This run uses the ASAP7 PDK with modified .lib files. The gates' delay, capacitance and power values were changed, so the results differ from those of the original ASAP7. The other PDK files (.lef, .gds, wire RC) are unchanged.

<file path="config.mk">
export PLATFORM = asap7
export DESIGN_NAME = udp_pkt_buffer_flat
export DESIGN_NICKNAME = d
export VERILOG_FILES = /design/src/rtl/udp_pkt_buffer_if.sv /design/src/rtl/udp_pkt_buffer.sv /design/src/flat_wrapper.sv
export SDC_FILE = /design/constraint.sdc
export NUM_CORES = 2
export LEC_CHECK = 0
export BC_NLDM_LIB_FILES = /design/modified/asap7sc7p5t_AO_RVT_FF_nldm_211120.lib /design/modified/asap7sc7p5t_INVBUF_RVT_FF_nldm_220122.lib /design/modified/asap7sc7p5t_OA_RVT_FF_nldm_211120.lib /design/modified/asap7sc7p5t_SIMPLE_RVT_FF_nldm_211120.lib /design/modified/asap7sc7p5t_SEQ_RVT_FF_nldm_220123.lib
export BUFFER_PORTS_ARGS = -buffer_cell BUFx4_ASAP7_75t_R
export CAP_MARGIN = 40
export CELL_PAD_IN_SITES_DETAIL_PLACEMENT = 0
export CELL_PAD_IN_SITES_GLOBAL_PLACEMENT = 2
export CORE_UTILIZATION = 46
export CORNER = BC
export DETAILED_ROUTE_END_ITERATION = 10
export PLACE_DENSITY_LB_ADDON = 0.1
export REMOVE_ABC_BUFFERS = 1
export SYNTH_ARGS = -nofsm -noshare
export SYNTH_HDL_FRONTEND = slang
export SYNTH_SLANG_ARGS = --single-unit
</file>
<file path="constraint.sdc">
# times in ps, capacitances in fF
create_clock -name clk -period 560 [get_ports clk]
set_input_delay 0 -clock clk [delete_from_list [all_inputs] [get_ports clk]]
set_output_delay 0 -clock clk [all_outputs]
set_load 2 [all_outputs]
</file>
<file path="src/rtl/udp_pkt_buffer_if.sv">
// Encoder-side write bus and consumer-side read bus of the
// UDP packet buffer, plus its sticky status flags.
interface udp_pkt_buffer_if;
  logic [31:0] pkg_data;
  logic        wr_en;
  logic        fin;
  logic [15:0] checksum_in;
  logic [15:0] len_in;
  logic        rd_ready;
  logic [31:0] out_data;
  logic        out_valid;
  logic        out_last;
  logic        done;
  logic        overflow;
  logic        len_err;

  modport master (
    output pkg_data, wr_en, fin,
    output checksum_in, len_in, rd_ready,
    input  out_data, out_valid, out_last,
    input  done, overflow, len_err
  );

  modport slave (
    input  pkg_data, wr_en, fin,
    input  checksum_in, len_in, rd_ready,
    output out_data, out_valid, out_last,
    output done, overflow, len_err
  );
endinterface

</file>
<file path="src/rtl/udp_pkt_buffer.sv">
// Buffers one UDP packet, patches the checksum into word 1,
// then streams it out with a valid/ready handshake.
module udp_pkt_buffer #(
  parameter int DEPTH  = 64,
  parameter int ADDR_W = 6
) (
  input  logic             clk,
  input  logic             reset,
  udp_pkt_buffer_if.slave  io_bus
);

  typedef logic [ADDR_W:0] ptr_t;
  typedef enum logic [1:0] {
    COLLECT,
    PATCH,
    SEND,
    DONE
  } state_t;

  localparam ptr_t FULL = ptr_t'(DEPTH);

  state_t      r_state;
  state_t      w_next;
  logic [31:0] r_mem [DEPTH];
  ptr_t        r_wr_ptr;
  ptr_t        r_rd_ptr;
  ptr_t        r_wc;
  logic [15:0] r_csum;
  logic [15:0] r_len;
  logic        r_ovf;
  logic        r_lerr;

  logic        w_collect;
  logic        w_wr_ok;
  logic        w_drop;
  logic        w_short;
  logic        w_last;
  logic        w_len_bad;
  ptr_t        w_cnt;
  logic [16:0] w_exp;

  assign w_collect = r_state == COLLECT;
  assign w_wr_ok   = w_collect && io_bus.wr_en
                     && (r_wr_ptr < FULL);
  assign w_drop    = w_collect && io_bus.wr_en
                     && (r_wr_ptr >= FULL);
  assign w_cnt     = r_wr_ptr + ptr_t'(w_wr_ok);
  assign w_short   = w_cnt < ptr_t'(2);
  assign w_last    = r_rd_ptr == (r_wc - ptr_t'(1));
  // Expected word count rounds the byte length up
  assign w_exp     = ({1'b0, r_len} + 17'd3) >> 2;
  assign w_len_bad = w_exp != 17'(r_wc);

  assign io_bus.out_valid = r_state == SEND;
  assign io_bus.out_last  = (r_state == SEND) && w_last;
  assign io_bus.done      = r_state == DONE;
  assign io_bus.out_data  = r_mem[r_rd_ptr[ADDR_W-1:0]];
  assign io_bus.overflow  = r_ovf;
  assign io_bus.len_err   = r_lerr;

  always_ff @(posedge clk) begin
    if (reset) r_state <= COLLECT;
    else       r_state <= w_next;
  end

  always_comb begin
    w_next = r_state;
    unique case (r_state)
      COLLECT: begin
        if (io_bus.fin)
          w_next = w_short ? DONE : PATCH;
      end
      PATCH: w_next = SEND;
      SEND: begin
        if (io_bus.rd_ready && w_last)
          w_next = DONE;
      end
      DONE: begin
        if (!io_bus.fin)
          w_next = COLLECT;
      end
      default: w_next = COLLECT;
    endcase
  end

  always_ff @(posedge clk) begin
    if (reset) begin
      r_wr_ptr <= '0;
      r_rd_ptr <= '0;
      r_wc     <= '0;
      r_csum   <= '0;
      r_len    <= '0;
      r_ovf    <= 1'b0;
      r_lerr   <= 1'b0;
    end else begin
      unique case (r_state)
        COLLECT: begin
          if (w_wr_ok) r_wr_ptr <= w_cnt;
          if (w_drop)  r_ovf <= 1'b1;
          if (io_bus.fin) begin
            r_csum <= io_bus.checksum_in;
            r_len  <= io_bus.len_in;
            r_wc   <= w_cnt;
            if (w_short) r_lerr <= 1'b1;
          end
        end
        PATCH: begin
          r_rd_ptr <= '0;
          if (w_len_bad) r_lerr <= 1'b1;
        end
        SEND: begin
          if (io_bus.rd_ready && !w_last)
            r_rd_ptr <= r_rd_ptr + ptr_t'(1);
        end
        DONE: begin
          if (!io_bus.fin) begin
            r_wr_ptr <= '0;
            r_rd_ptr <= '0;
            r_wc     <= '0;
          end
        end
        default: ;
      endcase
    end
  end

  // Packet storage is intentionally not reset
  always_ff @(posedge clk) begin
    if (w_wr_ok)
      r_mem[r_wr_ptr[ADDR_W-1:0]] <= io_bus.pkg_data;
    else if (r_state == PATCH)
      r_mem[1][15:0] <= r_csum;
  end

endmodule

</file>
<file path="src/flat_wrapper.sv">
// flat-port wrapper written by rule: the top's interface ports become plain ports
module udp_pkt_buffer_flat 
#(
  parameter int DEPTH  = 64,
  parameter int ADDR_W = 6
)
  (clk, reset, io_bus_pkg_data, io_bus_wr_en, io_bus_fin, io_bus_checksum_in, io_bus_len_in, io_bus_rd_ready, io_bus_out_data, io_bus_out_valid, io_bus_out_last, io_bus_done, io_bus_overflow, io_bus_len_err);
  udp_pkt_buffer_if io_bus_i ();
  input  logic clk;
  input  logic reset;
  input wire logic [$bits(io_bus_i.pkg_data)-1:0] io_bus_pkg_data;
  input wire logic [$bits(io_bus_i.wr_en)-1:0] io_bus_wr_en;
  input wire logic [$bits(io_bus_i.fin)-1:0] io_bus_fin;
  input wire logic [$bits(io_bus_i.checksum_in)-1:0] io_bus_checksum_in;
  input wire logic [$bits(io_bus_i.len_in)-1:0] io_bus_len_in;
  input wire logic [$bits(io_bus_i.rd_ready)-1:0] io_bus_rd_ready;
  output wire logic [$bits(io_bus_i.out_data)-1:0] io_bus_out_data;
  output wire logic [$bits(io_bus_i.out_valid)-1:0] io_bus_out_valid;
  output wire logic [$bits(io_bus_i.out_last)-1:0] io_bus_out_last;
  output wire logic [$bits(io_bus_i.done)-1:0] io_bus_done;
  output wire logic [$bits(io_bus_i.overflow)-1:0] io_bus_overflow;
  output wire logic [$bits(io_bus_i.len_err)-1:0] io_bus_len_err;
  assign io_bus_i.pkg_data = io_bus_pkg_data;
  assign io_bus_i.wr_en = io_bus_wr_en;
  assign io_bus_i.fin = io_bus_fin;
  assign io_bus_i.checksum_in = io_bus_checksum_in;
  assign io_bus_i.len_in = io_bus_len_in;
  assign io_bus_i.rd_ready = io_bus_rd_ready;
  assign io_bus_out_data = io_bus_i.out_data;
  assign io_bus_out_valid = io_bus_i.out_valid;
  assign io_bus_out_last = io_bus_i.out_last;
  assign io_bus_done = io_bus_i.done;
  assign io_bus_overflow = io_bus_i.overflow;
  assign io_bus_len_err = io_bus_i.len_err;
  udp_pkt_buffer #(.DEPTH(DEPTH), .ADDR_W(ADDR_W)) u_core (.clk(clk), .reset(reset), .io_bus(io_bus_i));
endmodule
</file>
<file path="asap7_excerpts/config.mk">
# Excerpt of asap7/config.mk
# A value set with ?= is a default, which the design's own settings replace.
export DONT_USE_CELLS          = *x1p*_ASAP7* *xp*_ASAP7*
export DONT_USE_CELLS          += SDF* ICG*
export PLACE_DENSITY ?= 0.60
export MIN_ROUTING_LAYER       ?= M2
export MIN_CLK_ROUTING_LAYER   ?= M4
export MAX_ROUTING_LAYER       ?= M7
</file>
<file path="asap7_excerpts/tech.lef">
# Excerpt of asap7/lef/asap7_tech_1x_201209.lef
LAYER M1
  TYPE ROUTING ;
  DIRECTION VERTICAL ;
  PITCH 0.036 ;
  WIDTH 0.018 ;
END M1
LAYER M2
  TYPE ROUTING ;
  DIRECTION HORIZONTAL ;
  WIDTH 0.018 ;
  PITCH 0.045 0.036 ;
END M2
LAYER M3
  TYPE ROUTING ;
  DIRECTION VERTICAL ;
  PITCH 0.036 ;
  WIDTH 0.018 ;
END M3
LAYER M4
  TYPE ROUTING ;
  DIRECTION HORIZONTAL ;
  PITCH 0.048 ;
  WIDTH 0.024 ;
END M4
LAYER M5
  TYPE ROUTING ;
  DIRECTION VERTICAL ;
  PITCH 0.048 ;
  WIDTH 0.024 ;
END M5
LAYER M6
  TYPE ROUTING ;
  DIRECTION HORIZONTAL ;
  PITCH 0.064 ;
  WIDTH 0.032 ;
END M6
LAYER M7
  TYPE ROUTING ;
  DIRECTION VERTICAL ;
  PITCH 0.064 ;
  WIDTH 0.032 ;
  TYPE ROUTING ;
  DIRECTION VERTICAL ;
END M7
# Excerpt of asap7/lef/asap7sc7p5t_28_R_1x_220121a.lef
SITE asap7sc7p5t
  CLASS CORE ;
  SIZE 0.054 BY 0.270 ;
END asap7sc7p5t
</file>
<file path="asap7_excerpts/setRC.tcl">
# Excerpt of asap7/setRC.tcl
# Resistance in kohm and capacitance in fF, per um of wire. Final timing uses extracted values instead.
set_layer_rc -layer M2 -resistance 4.62311E-02 -capacitance 1.84542E-01
set_layer_rc -layer M3 -resistance 3.63251E-02 -capacitance 1.53955E-01
set_layer_rc -layer M4 -resistance 2.03083E-02 -capacitance 1.89434E-01
set_layer_rc -layer M5 -resistance 1.93005E-02 -capacitance 1.71593E-01
set_layer_rc -layer M6 -resistance 1.18619E-02 -capacitance 1.76146E-01
set_layer_rc -layer M7 -resistance 1.25311E-02 -capacitance 1.47030E-01
set_wire_rc -signal -resistance 3.23151E-02 -capacitance 1.73323E-01
set_wire_rc -clock -resistance 5.13971E-02 -capacitance 1.44549E-01
</file>
<file path="asap7_excerpts/modified/cells.lib">
/* Modified .lib (not the original ASAP7 values) */
/* Excerpt of the modified library that the flow read. It holds, for a selection of cell families,
   the type with the most instances after synthesis. It also covers part of the worst setup path
   after layout. Delay tables are given for some arcs of that path, cut to the rows and columns near
   its slews and loads. Where several tables fit an arc's edges, the slowest sets its delay; tables
   that set no delay on this path are left out. Further tables are examples, with their first few
   index points only. All files have the units and conditions of the first. Other cells, attributes
   and tables are omitted. */
/* /design/modified/asap7sc7p5t_AO_RVT_FF_nldm_211120.lib (modified) */
library (asap7sc7p5t_AO_RVT_FF_nldm_211120) {
  delay_model : table_lookup;
  capacitive_load_unit (1,ff);
  leakage_power_unit : "1pW";
  time_unit : "1ps";
  voltage_unit : "1V";
  nom_voltage : 0.77;
  lu_table_template (delay_template_7x7_x1) {
    variable_1 : input_net_transition;
    variable_2 : total_output_net_capacitance;
  }
  power_lut_template (power_template_7x7_x1) {
    variable_1 : input_transition_time;
    variable_2 : total_output_net_capacitance;
  }
  cell (AO21x1_ASAP7_75t_R) {
    area : 0.08748;
    leakage_power () {
      value : 104.159;
    }
    pin (Y) {
      direction : output;
      function : "(A1 * A2) + (B)";
      max_capacitance : 46.08;
      timing () {
        related_pin : "A1";
        timing_sense : positive_unate;
        timing_type : combinational;
        cell_rise (delay_template_7x7_x1) {
          index_1 ("5, 10, 20");
          index_2 ("0.72, 1.44");
          values ( \
            "17.2277, 20.4058", \
            "18.4544, 21.6377", \
            "20.4854, 23.7269" \
          );
        }
      }
      internal_power () {
        related_pin : "B";
        when : "(!A1 * !A2)";
        rise_power (power_template_7x7_x1) {
          index_1 ("5, 10, 20");
          index_2 ("0.72, 1.44");
          values ( \
            "0.0921766, 0.096513", \
            "0.0877507, 0.091319", \
            "0.0851592, 0.0883937" \
          );
        }
      }
    }
    pin (A1) {
      direction : input;
      capacitance : 0.75641;
      rise_capacitance : 0.75641;
      fall_capacitance : 0.746148;
    }
    pin (A2) {
      direction : input;
      capacitance : 0.773691;
      rise_capacitance : 0.773691;
      fall_capacitance : 0.773481;
    }
    pin (B) {
      direction : input;
      capacitance : 0.774045;
      rise_capacitance : 0.764718;
      fall_capacitance : 0.774045;
    }
  }
}
/* /design/modified/asap7sc7p5t_INVBUF_RVT_FF_nldm_220122.lib (modified) */
library (asap7sc7p5t_INVBUF_RVT_FF_nldm_211120) {
  lu_table_template (delay_template_7x7_x1) {
    variable_1 : input_net_transition;
    variable_2 : total_output_net_capacitance;
  }
  cell (BUFx12f_ASAP7_75t_R) {
    area : 0.26244;
    pin (Y) {
      direction : output;
      function : "A";
      max_capacitance : 368.64;
      timing () {
        related_pin : "A";
        timing_sense : positive_unate;
        timing_type : combinational;
        cell_fall (delay_template_7x7_x1) {
          index_1 ("20, 40, 80");
          index_2 ("11.52, 23.04, 46.08, 92.16");
          values ( \
            "17.8813, 20.7173, 25.7038, 35.1258", \
            "22.1532, 25.0831, 30.1565, 39.6496", \
            "28.1522, 31.2456, 36.4716, 46.0169" \
          );
        }
      }
    }
    pin (A) {
      direction : input;
      capacitance : 3.25219;
      rise_capacitance : 3.25219;
      fall_capacitance : 3.24614;
    }
  }
  cell (BUFx2_ASAP7_75t_R) {
    area : 0.0729;
    leakage_power () {
      value : 113.072;
    }
    pin (Y) {
      direction : output;
      function : "A";
      max_capacitance : 92.16;
    }
    pin (A) {
      direction : input;
      capacitance : 0.721303;
      rise_capacitance : 0.721303;
      fall_capacitance : 0.720883;
    }
  }
  cell (INVx1_ASAP7_75t_R) {
    area : 0.04374;
    leakage_power () {
      value : 37.5086;
    }
    pin (Y) {
      direction : output;
      function : "!A";
      max_capacitance : 46.08;
      timing () {
        related_pin : "A";
        timing_sense : negative_unate;
        timing_type : combinational;
        cell_rise (delay_template_7x7_x1) {
          index_1 ("5, 10");
          index_2 ("0.72, 1.44, 2.88");
          values ( \
            "8.85466, 12.2215, 18.8144", \
            "11.3745, 15.0885, 21.6517" \
          );
        }
      }
    }
    pin (A) {
      direction : input;
      capacitance : 0.847808;
      rise_capacitance : 0.847761;
      fall_capacitance : 0.847808;
    }
  }
}
/* /design/modified/asap7sc7p5t_OA_RVT_FF_nldm_211120.lib (modified) */
library (asap7sc7p5t_OA_RVT_FF_nldm_211120) {
  lu_table_template (delay_template_7x7_x1) {
    variable_1 : input_net_transition;
    variable_2 : total_output_net_capacitance;
  }
  cell (OA211x2_ASAP7_75t_R) {
    area : 0.11664;
    pin (Y) {
      direction : output;
      function : "(A1 * B * C) + (A2 * B * C)";
      max_capacitance : 92.16;
      timing () {
        related_pin : "B";
        timing_sense : positive_unate;
        timing_type : combinational;
        when : "(A1 * A2 * C)";
        cell_fall (delay_template_7x7_x1) {
          index_1 ("10, 20, 40");
          index_2 ("1.44, 2.88, 5.76");
          values ( \
            "41.2748, 45.6458, 52.6128", \
            "46.0289, 50.4061, 57.3759", \
            "56.6083, 60.9363, 67.8978" \
          );
        }
      }
    }
    pin (A1) {
      direction : input;
      capacitance : 0.503284;
      rise_capacitance : 0.499074;
      fall_capacitance : 0.503284;
    }
    pin (A2) {
      direction : input;
      capacitance : 0.53049;
      rise_capacitance : 0.530162;
      fall_capacitance : 0.53049;
    }
    pin (B) {
      direction : input;
      capacitance : 0.406426;
      rise_capacitance : 0.406426;
      fall_capacitance : 0.400171;
    }
    pin (C) {
      direction : input;
      capacitance : 0.415953;
      rise_capacitance : 0.415953;
      fall_capacitance : 0.408402;
    }
  }
  cell (OA21x2_ASAP7_75t_R) {
    area : 0.10206;
    leakage_power () {
      value : 104.186;
    }
    pin (Y) {
      direction : output;
      function : "(A1 * B) + (A2 * B)";
      max_capacitance : 92.16;
    }
    pin (A1) {
      direction : input;
      capacitance : 0.575072;
      rise_capacitance : 0.567412;
      fall_capacitance : 0.575072;
    }
    pin (A2) {
      direction : input;
      capacitance : 0.603096;
      rise_capacitance : 0.603096;
      fall_capacitance : 0.603032;
    }
    pin (B) {
      direction : input;
      capacitance : 0.591779;
      rise_capacitance : 0.591779;
      fall_capacitance : 0.585204;
    }
  }
}
/* /design/modified/asap7sc7p5t_SIMPLE_RVT_FF_nldm_211120.lib (modified) */
library (asap7sc7p5t_SIMPLE_RVT_FF_nldm_250407) {
  lu_table_template (delay_template_7x7) {
    variable_1 : input_net_transition;
    variable_2 : total_output_net_capacitance;
  }
  power_lut_template (power_template_7x7) {
    variable_1 : input_transition_time;
    variable_2 : total_output_net_capacitance;
  }
  cell (AND3x1_ASAP7_75t_R) {
    area : 0.08748;
    cell_leakage_power : 58.0341;
    leakage_power () {
      value : 58.0341;
    }
    pin (Y) {
      direction : output;
      function : "(A * B * C)";
      max_capacitance : 46.08;
      timing () {
        related_pin : "A";
        timing_sense : positive_unate;
        timing_type : combinational;
        cell_rise (delay_template_7x7) {
          index_1 ("5, 10, 20");
          index_2 ("0.72, 1.44, 2.88");
          values ( \
            "26.6171, 30.9431, 38.3299", \
            "28.7391, 33.041, 40.4164", \
            "32.9454, 37.2698, 44.6684" \
          );
        }
      }
    }
    pin (A) {
      direction : input;
      capacitance : 0.783986;
      rise_capacitance : 0.782906;
      fall_capacitance : 0.783986;
    }
    pin (B) {
      direction : input;
      capacitance : 0.734936;
      rise_capacitance : 0.734936;
      fall_capacitance : 0.721531;
    }
    pin (C) {
      direction : input;
      capacitance : 0.7745;
      rise_capacitance : 0.7745;
      fall_capacitance : 0.760174;
    }
  }
  cell (NAND2x1_ASAP7_75t_R) {
    area : 0.08748;
    cell_leakage_power : 46.0044;
    leakage_power () {
      value : 46.0044;
    }
    pin (Y) {
      direction : output;
      function : "(!A) + (!B)";
      max_capacitance : 46.08;
      timing () {
        related_pin : "A";
        timing_sense : negative_unate;
        timing_type : combinational;
        cell_rise (delay_template_7x7) {
          index_1 ("5, 10, 20");
          index_2 ("0.72, 1.44, 2.88");
          values ( \
            "8.14269, 10.2451, 14.3318", \
            "9.86368, 11.9786, 16.0931", \
            "12.909, 15.4254, 19.7022" \
          );
        }
      }
      internal_power () {
        related_pin : "B";
        rise_power (power_template_7x7) {
          index_1 ("5, 10");
          index_2 ("0.72, 1.44");
          values ( \
            "0.157985, 0.172729", \
            "0.144092, 0.156883" \
          );
        }
      }
    }
    pin (A) {
      direction : input;
      capacitance : 1.02503;
      rise_capacitance : 1.02503;
      fall_capacitance : 0.993044;
    }
    pin (B) {
      direction : input;
      capacitance : 1.02652;
      rise_capacitance : 1.02499;
      fall_capacitance : 1.02652;
    }
  }
  cell (NOR2x1_ASAP7_75t_R) {
    area : 0.08748;
    cell_leakage_power : 27.5237;
    leakage_power () {
      value : 27.5237;
    }
    pin (Y) {
      direction : output;
      function : "(!A * !B)";
      max_capacitance : 46.08;
      timing () {
        related_pin : "A";
        timing_sense : negative_unate;
        timing_type : combinational;
        cell_rise (delay_template_7x7) {
          index_1 ("5, 10");
          index_2 ("0.72, 1.44");
          values ( \
            "9.74749, 12.4614", \
            "11.4984, 14.2988" \
          );
        }
      }
    }
    pin (A) {
      direction : input;
      capacitance : 1.13302;
      rise_capacitance : 1.09486;
      fall_capacitance : 1.13302;
    }
    pin (B) {
      direction : input;
      capacitance : 1.14836;
      rise_capacitance : 1.14836;
      fall_capacitance : 1.14632;
    }
  }
  cell (OR3x1_ASAP7_75t_R) {
    area : 0.08748;
    cell_leakage_power : 73.5348;
    leakage_power () {
      value : 73.5348;
    }
    pin (Y) {
      direction : output;
      function : "(A) + (B) + (C)";
      max_capacitance : 46.08;
      timing () {
        related_pin : "A";
        timing_sense : positive_unate;
        timing_type : combinational;
        cell_fall (delay_template_7x7) {
          index_1 ("10, 20");
          index_2 ("1.44, 2.88");
          values ( \
            "25.7068, 30.7331", \
            "29.0654, 34.092" \
          );
        }
      }
      timing () {
        related_pin : "C";
        timing_sense : positive_unate;
        timing_type : combinational;
        cell_fall (delay_template_7x7) {
          index_1 ("20, 40, 80");
          index_2 ("0.72, 1.44, 2.88");
          values ( \
            "26.3555, 29.3696, 34.3966", \
            "29.3658, 32.4794, 37.6516", \
            "34.0652, 37.3061, 42.6306" \
          );
        }
      }
    }
    pin (A) {
      direction : input;
      capacitance : 0.666769;
      rise_capacitance : 0.666769;
      fall_capacitance : 0.665516;
    }
    pin (B) {
      direction : input;
      capacitance : 0.625451;
      rise_capacitance : 0.613489;
      fall_capacitance : 0.625451;
    }
    pin (C) {
      direction : input;
      capacitance : 0.659193;
      rise_capacitance : 0.645826;
      fall_capacitance : 0.659193;
    }
  }
  cell (XNOR2x2_ASAP7_75t_R) {
    area : 0.16038;
    cell_leakage_power : 94.1626;
    leakage_power () {
      value : 94.1626;
    }
    pin (Y) {
      direction : output;
      function : "(A * B) + (!A * !B)";
      max_capacitance : 92.16;
      timing () {
        related_pin : "A";
        timing_sense : non_unate;
        timing_type : combinational;
        cell_rise (delay_template_7x7) {
          index_1 ("5, 10");
          index_2 ("1.44, 2.88, 5.76");
          values ( \
            "32.7618, 36.3443, 42.7761", \
            "34.5873, 38.1783, 44.6037" \
          );
        }
      }
    }
    pin (A) {
      direction : input;
      capacitance : 1.33116;
      rise_capacitance : 1.32327;
      fall_capacitance : 1.33116;
    }
    pin (B) {
      direction : input;
      capacitance : 1.24764;
      rise_capacitance : 1.24764;
      fall_capacitance : 1.12941;
    }
  }
}
/* /design/modified/asap7sc7p5t_SEQ_RVT_FF_nldm_220123.lib (modified) */
library (asap7sc7p5t_SEQ_RVT_FF_nldm_220123) {
  lu_table_template (delay_template_7x7) {
    variable_1 : input_net_transition;
    variable_2 : total_output_net_capacitance;
  }
  power_lut_template (passive_power_template_7x1) {
    variable_1 : input_transition_time;
  }
  cell (DFFHQNx1_ASAP7_75t_R) {
    area : 0.2916;
    leakage_power () {
      value : 132.614;
    }
    pin (QN) {
      direction : output;
      function : "IQN";
      max_capacitance : 46.08;
    }
    pin (CLK) {
      direction : input;
      capacitance : 0.584651;
      rise_capacitance : 0.579543;
      fall_capacitance : 0.584651;
      internal_power () {
        when : "(!D * !QN)";
        fall_power (passive_power_template_7x1) {
          index_1 ("5, 10");
          values ( \
            "0.554753, 0.550275" \
          );
        }
      }
    }
    pin (D) {
      direction : input;
      capacitance : 0.695912;
      rise_capacitance : 0.695912;
      fall_capacitance : 0.693567;
    }
    ff (IQN,IQNN) {
      clocked_on : "CLK";
      next_state : "!D";
    }
  }
  cell (DFFHQNx3_ASAP7_75t_R) {
    area : 0.32076;
    pin (QN) {
      direction : output;
      function : "IQN";
      max_capacitance : 92.16;
      timing () {
        related_pin : "CLK";
        timing_sense : non_unate;
        timing_type : rising_edge;
        cell_fall (delay_template_7x7) {
          index_1 ("5, 10, 20");
          index_2 ("2.88, 5.76, 11.52");
          values ( \
            "62.962, 69.7948, 80.4814", \
            "64.9491, 71.7804, 82.4691", \
            "68.4662, 75.2989, 85.9895" \
          );
        }
      }
    }
    pin (CLK) {
      direction : input;
      capacitance : 0.584835;
      rise_capacitance : 0.580173;
      fall_capacitance : 0.584835;
    }
    pin (D) {
      direction : input;
      capacitance : 0.696238;
      rise_capacitance : 0.696238;
      fall_capacitance : 0.693858;
    }
    ff (IQN,IQNN) {
      clocked_on : "CLK";
      next_state : "!D";
    }
  }
}
</file>
# results with the modified .lib
# == Yosys cells after proc, flatten, opt, wreduce, memory -nomap -nowiden ==
# Memory sizes are Yosys's and may differ from the RTL's. A register that Yosys moved wholly into a read port is not among the register bits.
# Index checks and enable logic that the tools add are counted.
# totals
rom_bits,0
out_inout_bits,37
mem_bits_rw,2048
latch_bits,0
word_cells,73
register_bits,57
input_bits,69
n_memories,1
# mem_list
memory,depth,word_bits,read_ports,rd_clocked_by_memory_dff,wr,line_no,source
u_core.r_mem,64,32,1,1,1,udp_pkt_buffer.sv:24,logic [31:0] r_mem [DEPTH];
# op_classes
shifts,0
add_sub_neg,4
bitwise_logic,0
reduce_logical,19
eq_ne,12
order_cmp,3
div_mod_pow,0
mux,26
n_mul,0
# op_table
operator,count
$mux W32,1
$reduce_or A32 Y1,1
$mux W7,4
$pmux W7 S2,2
$pmux W7 S3,1
$mux W6,3
$add A16 B2 Y17 const B,1
$ne A15 B7 Y1,1
$reduce_and A3 Y1,4
$mux W2,5
$mux W1,8
$ne A2 B2 Y1 const B,4
$pmux W2 S4,1
$add A7 B1 Y7,1
$add A7 B1 Y7 const B,1
$eq A7 B7 Y1,1
$ge A7 B7 Y1 const B,1
$lt A7 B2 Y1 const B,1
$lt A7 B7 Y1 const B,1
$sub A7 B1 Y7 const B,1
$logic_and A1 B1 Y1,6
$ne A2 B1 Y1 const B,3
$eq A2 B2 Y1 const B,2
$reduce_and A2 Y1,2
other kinds (7),8

# == Longest topological paths before layout ==
# depth
depth_word,8
depth_mapped,11
ltp_nobuf,7

# == Worst setup path before layout ==
# Ideal clock, no wire load.
# synth_timing
kind,reg2reg
start,register u_core.r_wc[2]
end,register u_core.r_rd_ptr[6]
slack_ps,180.0
t_arrival_ps,360.4
period_less_slack_ps,380.0
t_required_ps,540.4
stages_incl_launch_ff,9
n_path_buf,1
setup_ps,19.6
cell_sequence,DFFHQNx1 -> AND4x2 -> XNOR2x2 -> OA221x2 -> AO32x1 -> BUFx6f -> NOR2x2 -> AND5x1 -> OA21x2
# synth_between
elab_chain_len,6
# synth_rtl
element,line_no,source
start: declaration,udp_pkt_buffer.sv:27,ptr_t r_wc;
start signal: assignment,udp_pkt_buffer.sv:103,r_wc <= w_cnt;
$sub A7 B1 Y7,udp_pkt_buffer.sv:49,assign w_last = r_rd_ptr == (r_wc - ptr_t'(1));
$eq A7 B7 Y1,udp_pkt_buffer.sv:49,
$logic_not A1 Y1,udp_pkt_buffer.sv:112,if (io_bus.rd_ready && !w_last)
$logic_and A1 B1 Y1,udp_pkt_buffer.sv:112,
$ne A2 B1 Y1 (no line),--,
$reduce_and A3 Y1 (no line),--,
end signal: assignment,udp_pkt_buffer.sv:113,r_rd_ptr <= r_rd_ptr + ptr_t'(1);
end: declaration,udp_pkt_buffer.sv:26,ptr_t r_rd_ptr;
# No other way between the ends.
# A chain may end at the register's enable or synchronous reset.

# == The excerpt's cells in the synthesized netlist ==
# synth_cell_usage
lib_cell,count,area_um2
DFFHQNx1,2111,615.568
NAND2x1,1625,142.155
AO21x1,1586,138.743
OA21x2,1158,118.185
BUFx2,1111,80.992
OA211x2,982,114.540
INVx1,949,41.509
NOR2x1,690,60.361
AND3x1,356,31.143
OR3x1,350,30.618
XNOR2x2,18,2.887
types not in the excerpt (24),683,67.812
total,11619,1444.514

# == Cell delays on the worst setup path of the routed design ==
# With extracted wires. A load is pins plus wire; the timer also models wire resistance, so a delay can differ from the table's value at that load.
# layout_path_start
kind,reg2out
launch_clock_arrival_ps,105.5
# layout_arcs
lib_cell,pins,edges,input_wire_delay_ps,input_slew_ps,fanout,load_fF,arc_delay_ps
DFFHQNx3,CLK to QN,rise to fall,0.0,19.2,2,5.01,73.1
BUFx12f,A to Y,fall to fall,0.3,33.9,10,20.67,19.4
BUFx12f,A to Y,fall to fall,11.4,38.7,55,54.75,20.1
OA211x2,A2 to Y,fall to fall,71.0,224.1,1,0.78,88.9
OR3x1,C to Y,fall to fall,0.1,21.7,1,0.82,27.0
OA211x2,B to Y,fall to fall,0.1,12.7,1,0.77,40.5
OR3x1,A to Y,fall to fall,0.1,18.1,1,2.46,31.7
OA21x2,B to Y,fall to fall,0.6,22.9,1,5.08,33.7
OA211x2,B to Y,fall to fall,3.1,32.6,1,2.83,56.5
BUFx4f,A to Y,fall to fall,1.0,24.8,1,2.23,17.4
# layout_capture
t_arrival_ps,601.7
t_required_ps,560.0
slack_ps,-41.7

# results with the modified .lib
==> results.toml <==
[sta]
hold_slack_ps = 20.1
final_hold_viol_count = 0
finalSetupTns_ps = -131
slew_viol_final = 13
period_share_pct = 107
fin_ws_ps = -41.7
fin_crit_ps = 602
max_freq_mhz = 1660
rsz0062_at_grt = "true"
slew_headroom_pct = -6.53
setup_violations = 10
tightest_slew_ps = 341
clock_skew_ps = 14.3

[critical_path]
cpMostUsedCell = "OA211x2"
cp.required_ps = 560
cp-start-kind = "flip-flop"
cp_top_family = "compound AO/OA/AOI/OAI gates"
crit_fanout = 55
max_stage_delay_ps = 89
cp.arrival_ps = 602
path_cells = "BUFx12f -> BUFx12f -> OA211x2 -> OR3x1 -> OA211x2 -> OR3x1 -> OA21x2 -> OA211x2 -> BUFx4f"
endpoint_kind = "primary output"
path_buf_inv = 3
criticalPathCategory = "flip-flop to primary output"
cp_slowest_cell = "OA211x2"

[run_status]
violations = "slew limit, setup timing"
status = "finished, violations left"

[floorplanning]
core_mm2 = 0.00313
core.rowCount = 207
die_y_um = 58.0
initial_utilization_pct = 46.2
io_pins = 106
dieWidth_um = 58.0
die_area_mm2 = 0.00337

[cells_and_area]
areaGrowthSynthToFinish_pct = 6.58
instances_no_fill = 12300
final_common_cell = "DFFHQNx1"
diodes = 0
multi_input_area_um2 = 708
regArea_um2 = 616
final_cell_mix = "2106 x DFFHQNx1, 1619 x NAND2x1, 1565 x AO21x1, 1158 x OA21x2, 982 x OA211x2"
design_area_mm2 = 0.00154
nets = 11700
n_fill_cell = 15700
drive_above_1_share_pct = 34.1

[yosys]
synth_seq_area_share_pct = 42.6
syn_area_mm2 = 0.00144
synthCells = 11600
ys_types = 35
postSynthRegisterBits = 2111
avgSynthCellArea_um2 = 0.124
yosys_warnings = 1

[cts]
clock_latency_ps = 107
cts_tree = "done"
cts_root_buf = "BUFx16f"
cts.clk_slew.worst_paths_ps = 19
cts_buffers = 104
htreeDepth = 3
clock_sinks = 2111
cts.path.max_buffers = 4

[global_routing]
grt_max_degree = 105
first_global_vias = 90200
overflow = 0
grtUsageTotal_pct = 14.5
grt_first_pass_wirelength_um = 59200

[place]
port_buffers = 105
place_area_mm2 = 0.00144
dpl.hpwl_um = 26100
dp_cells = 11600
place_congestion = 0.580

[route]
vias = 106000
drt-initial-drc-count = 2421
ant_nets = 0
routed_wl_um = 42500
avgViaCountPerCell = 8.63
drc = 0
wl_per_cell_um = 3.45
drt-pass1-iter-count = 6

[power]
power.density_mw_per_mm2 = 6900
pwr-share-clk_pct = 43.7
switchingPower_uw = 3220
p_leak_uw = 1.11
max-vdd-ir-drop_v = 0.00550
sw_frac_of_total_pct = 30.3
intPower_uw = 7400
seqPwrFrac_pct = 43.4
comb_power_share_pct = 12.9

[job]
cap_viol_max_count = 0

[worst_hold_path]
hp-class = "input port to flip-flop"
-- metal layers --
| layer | GRT usage (%) | vias up | wire, um |
|---|---|---|---|
| M1 | - | 38700 | - |
| M5 | 2.04 | 2 | 813 |
| M2 | 35.2 | 61100 | 17000 |
| M6 | 0 | 0 | 1 |
| M3 | 30.7 | 6079 | 21100 |
| M4 | 2.30 | 451 | 3560 |
| M7 | 0 | - | 0 |
-- layout make-up --
type                       count  share of cell area [%]
clock inverter                23                   0.146
tap                          623                    1.18
clock buffer                 164                    3.72
inverter                     952                    2.72
multi-input combinational   7432                    46.0
sequential                  2111                    40.0
timing repair buffer        1012                    6.25
-- Yosys cell counts, drive strengths merged --
cell type / number / area share, %
OA211: 982 / 7.9
AND5: 6 / 0.048
NOR2: 691 / 4.2
OR4: 15 / 0.11
NOR3: 1 / 0.011
NAND3: 4 / 0.044
AO221: 1 / 0.010
OA33: 62 / 0.63
OAI22: 9 / 0.091
OAI21: 7 / 0.057
AOI22: 1 / 0.010
INV: 952 / 2.9
AND2: 277 / 1.7
OA21: 1158 / 8.2
OR3: 350 / 2.1
XNOR2: 18 / 0.20
DFFHQN: 2111 / 43
AOI21: 37 / 0.30
XOR2: 7 / 0.078
NAND2: 1625 / 9.8
AO32: 10 / 0.081
AND3: 357 / 2.2
BUF: 1124 / 5.7
OA221: 1 / 0.016
AO21: 1586 / 9.6
AND4: 36 / 0.26
OR2: 191 / 1.2
-- stage by stage --
step / setup slack (ps) / util [%] / total power (uW)
2_1_floorplan: -15250 / - / 6790
3_3_place_gp: 71.0 / 45.9 / 6040
3_5_place_dp: 60.2 / 46.0 / 6040
4_1_cts: -3.79 / 49.0 / 10600
5_1_grt: -14.5 / 49.2 / 10900
6_report: -41.7 / 49.2 / 10600
-- path summary, 6_finish.rpt --
kind | to | slack, ps | start | depth (start not counted)
worst max-delay path | io_bus_out_data[27] | -42 | flip-flop | 9
worst min-delay path | u_core.r_mem[7][1] | 20 | io_bus_pkg_data[1] | 6
worst max register to register | u_core.r_mem[49][7] | 1 | u_core.r_state[0] | 9
worst min register to register | u_core.r_mem[58][12] | 50 | u_core.r_mem[58][12] | 1
-- registers in the layout, indices dropped and copies added (netlist names), named ones only --
name / count
u_core.r_wc: 7
u_core.r_mem: 2048
u_core.r_wr_ptr: 7
u_core.io_bus.overflow: 1
u_core.r_rd_ptr: 7
u_core.r_state: 2
u_core.r_len: 16
u_core.r_csum: 16
u_core.io_bus.len_err: 1
-- power groups by stage --
stage	Sequential, uW	Clock, uW	Combinational (uW)
after floorplan	4840	0	1950
after global placement	4770	0	1270
after detailed placement	4770	0	1270
after CTS	4610	4670	1350
after global routing	4610	4820	1430
final	4610	4650	1370
-- worst register-to-register path: stages (launching register included) --
cell	delay, ps
DFFHQNx1	86
INVx1	59
NAND2x2	45
BUFx3	32
BUFx24	38
NOR2x1	45
AO21x2	30
BUFx2	15
BUFx6f	18
OA21x2	182
-- repair_timing --
item	in CTS	in global routing
gates resized for setup	31	63
hold endpoints to repair	1034	0
endpoints found under the setup margin	31	23
setup buffers	10	18
pin swaps	27	44
cloned	2	6
hold buffers	444	0
-- cells by family after synthesis --
| kind of cell | share of synthesized area (%) |
|---|---|
| buf+inv | 8.59 |
| flops | 42.6 |
| xor+xnor | 0.278 |
| compound gates | 26.9 |
| simple gates | 21.6 |
No activity file was read; power rests on OpenSTA's default activity.
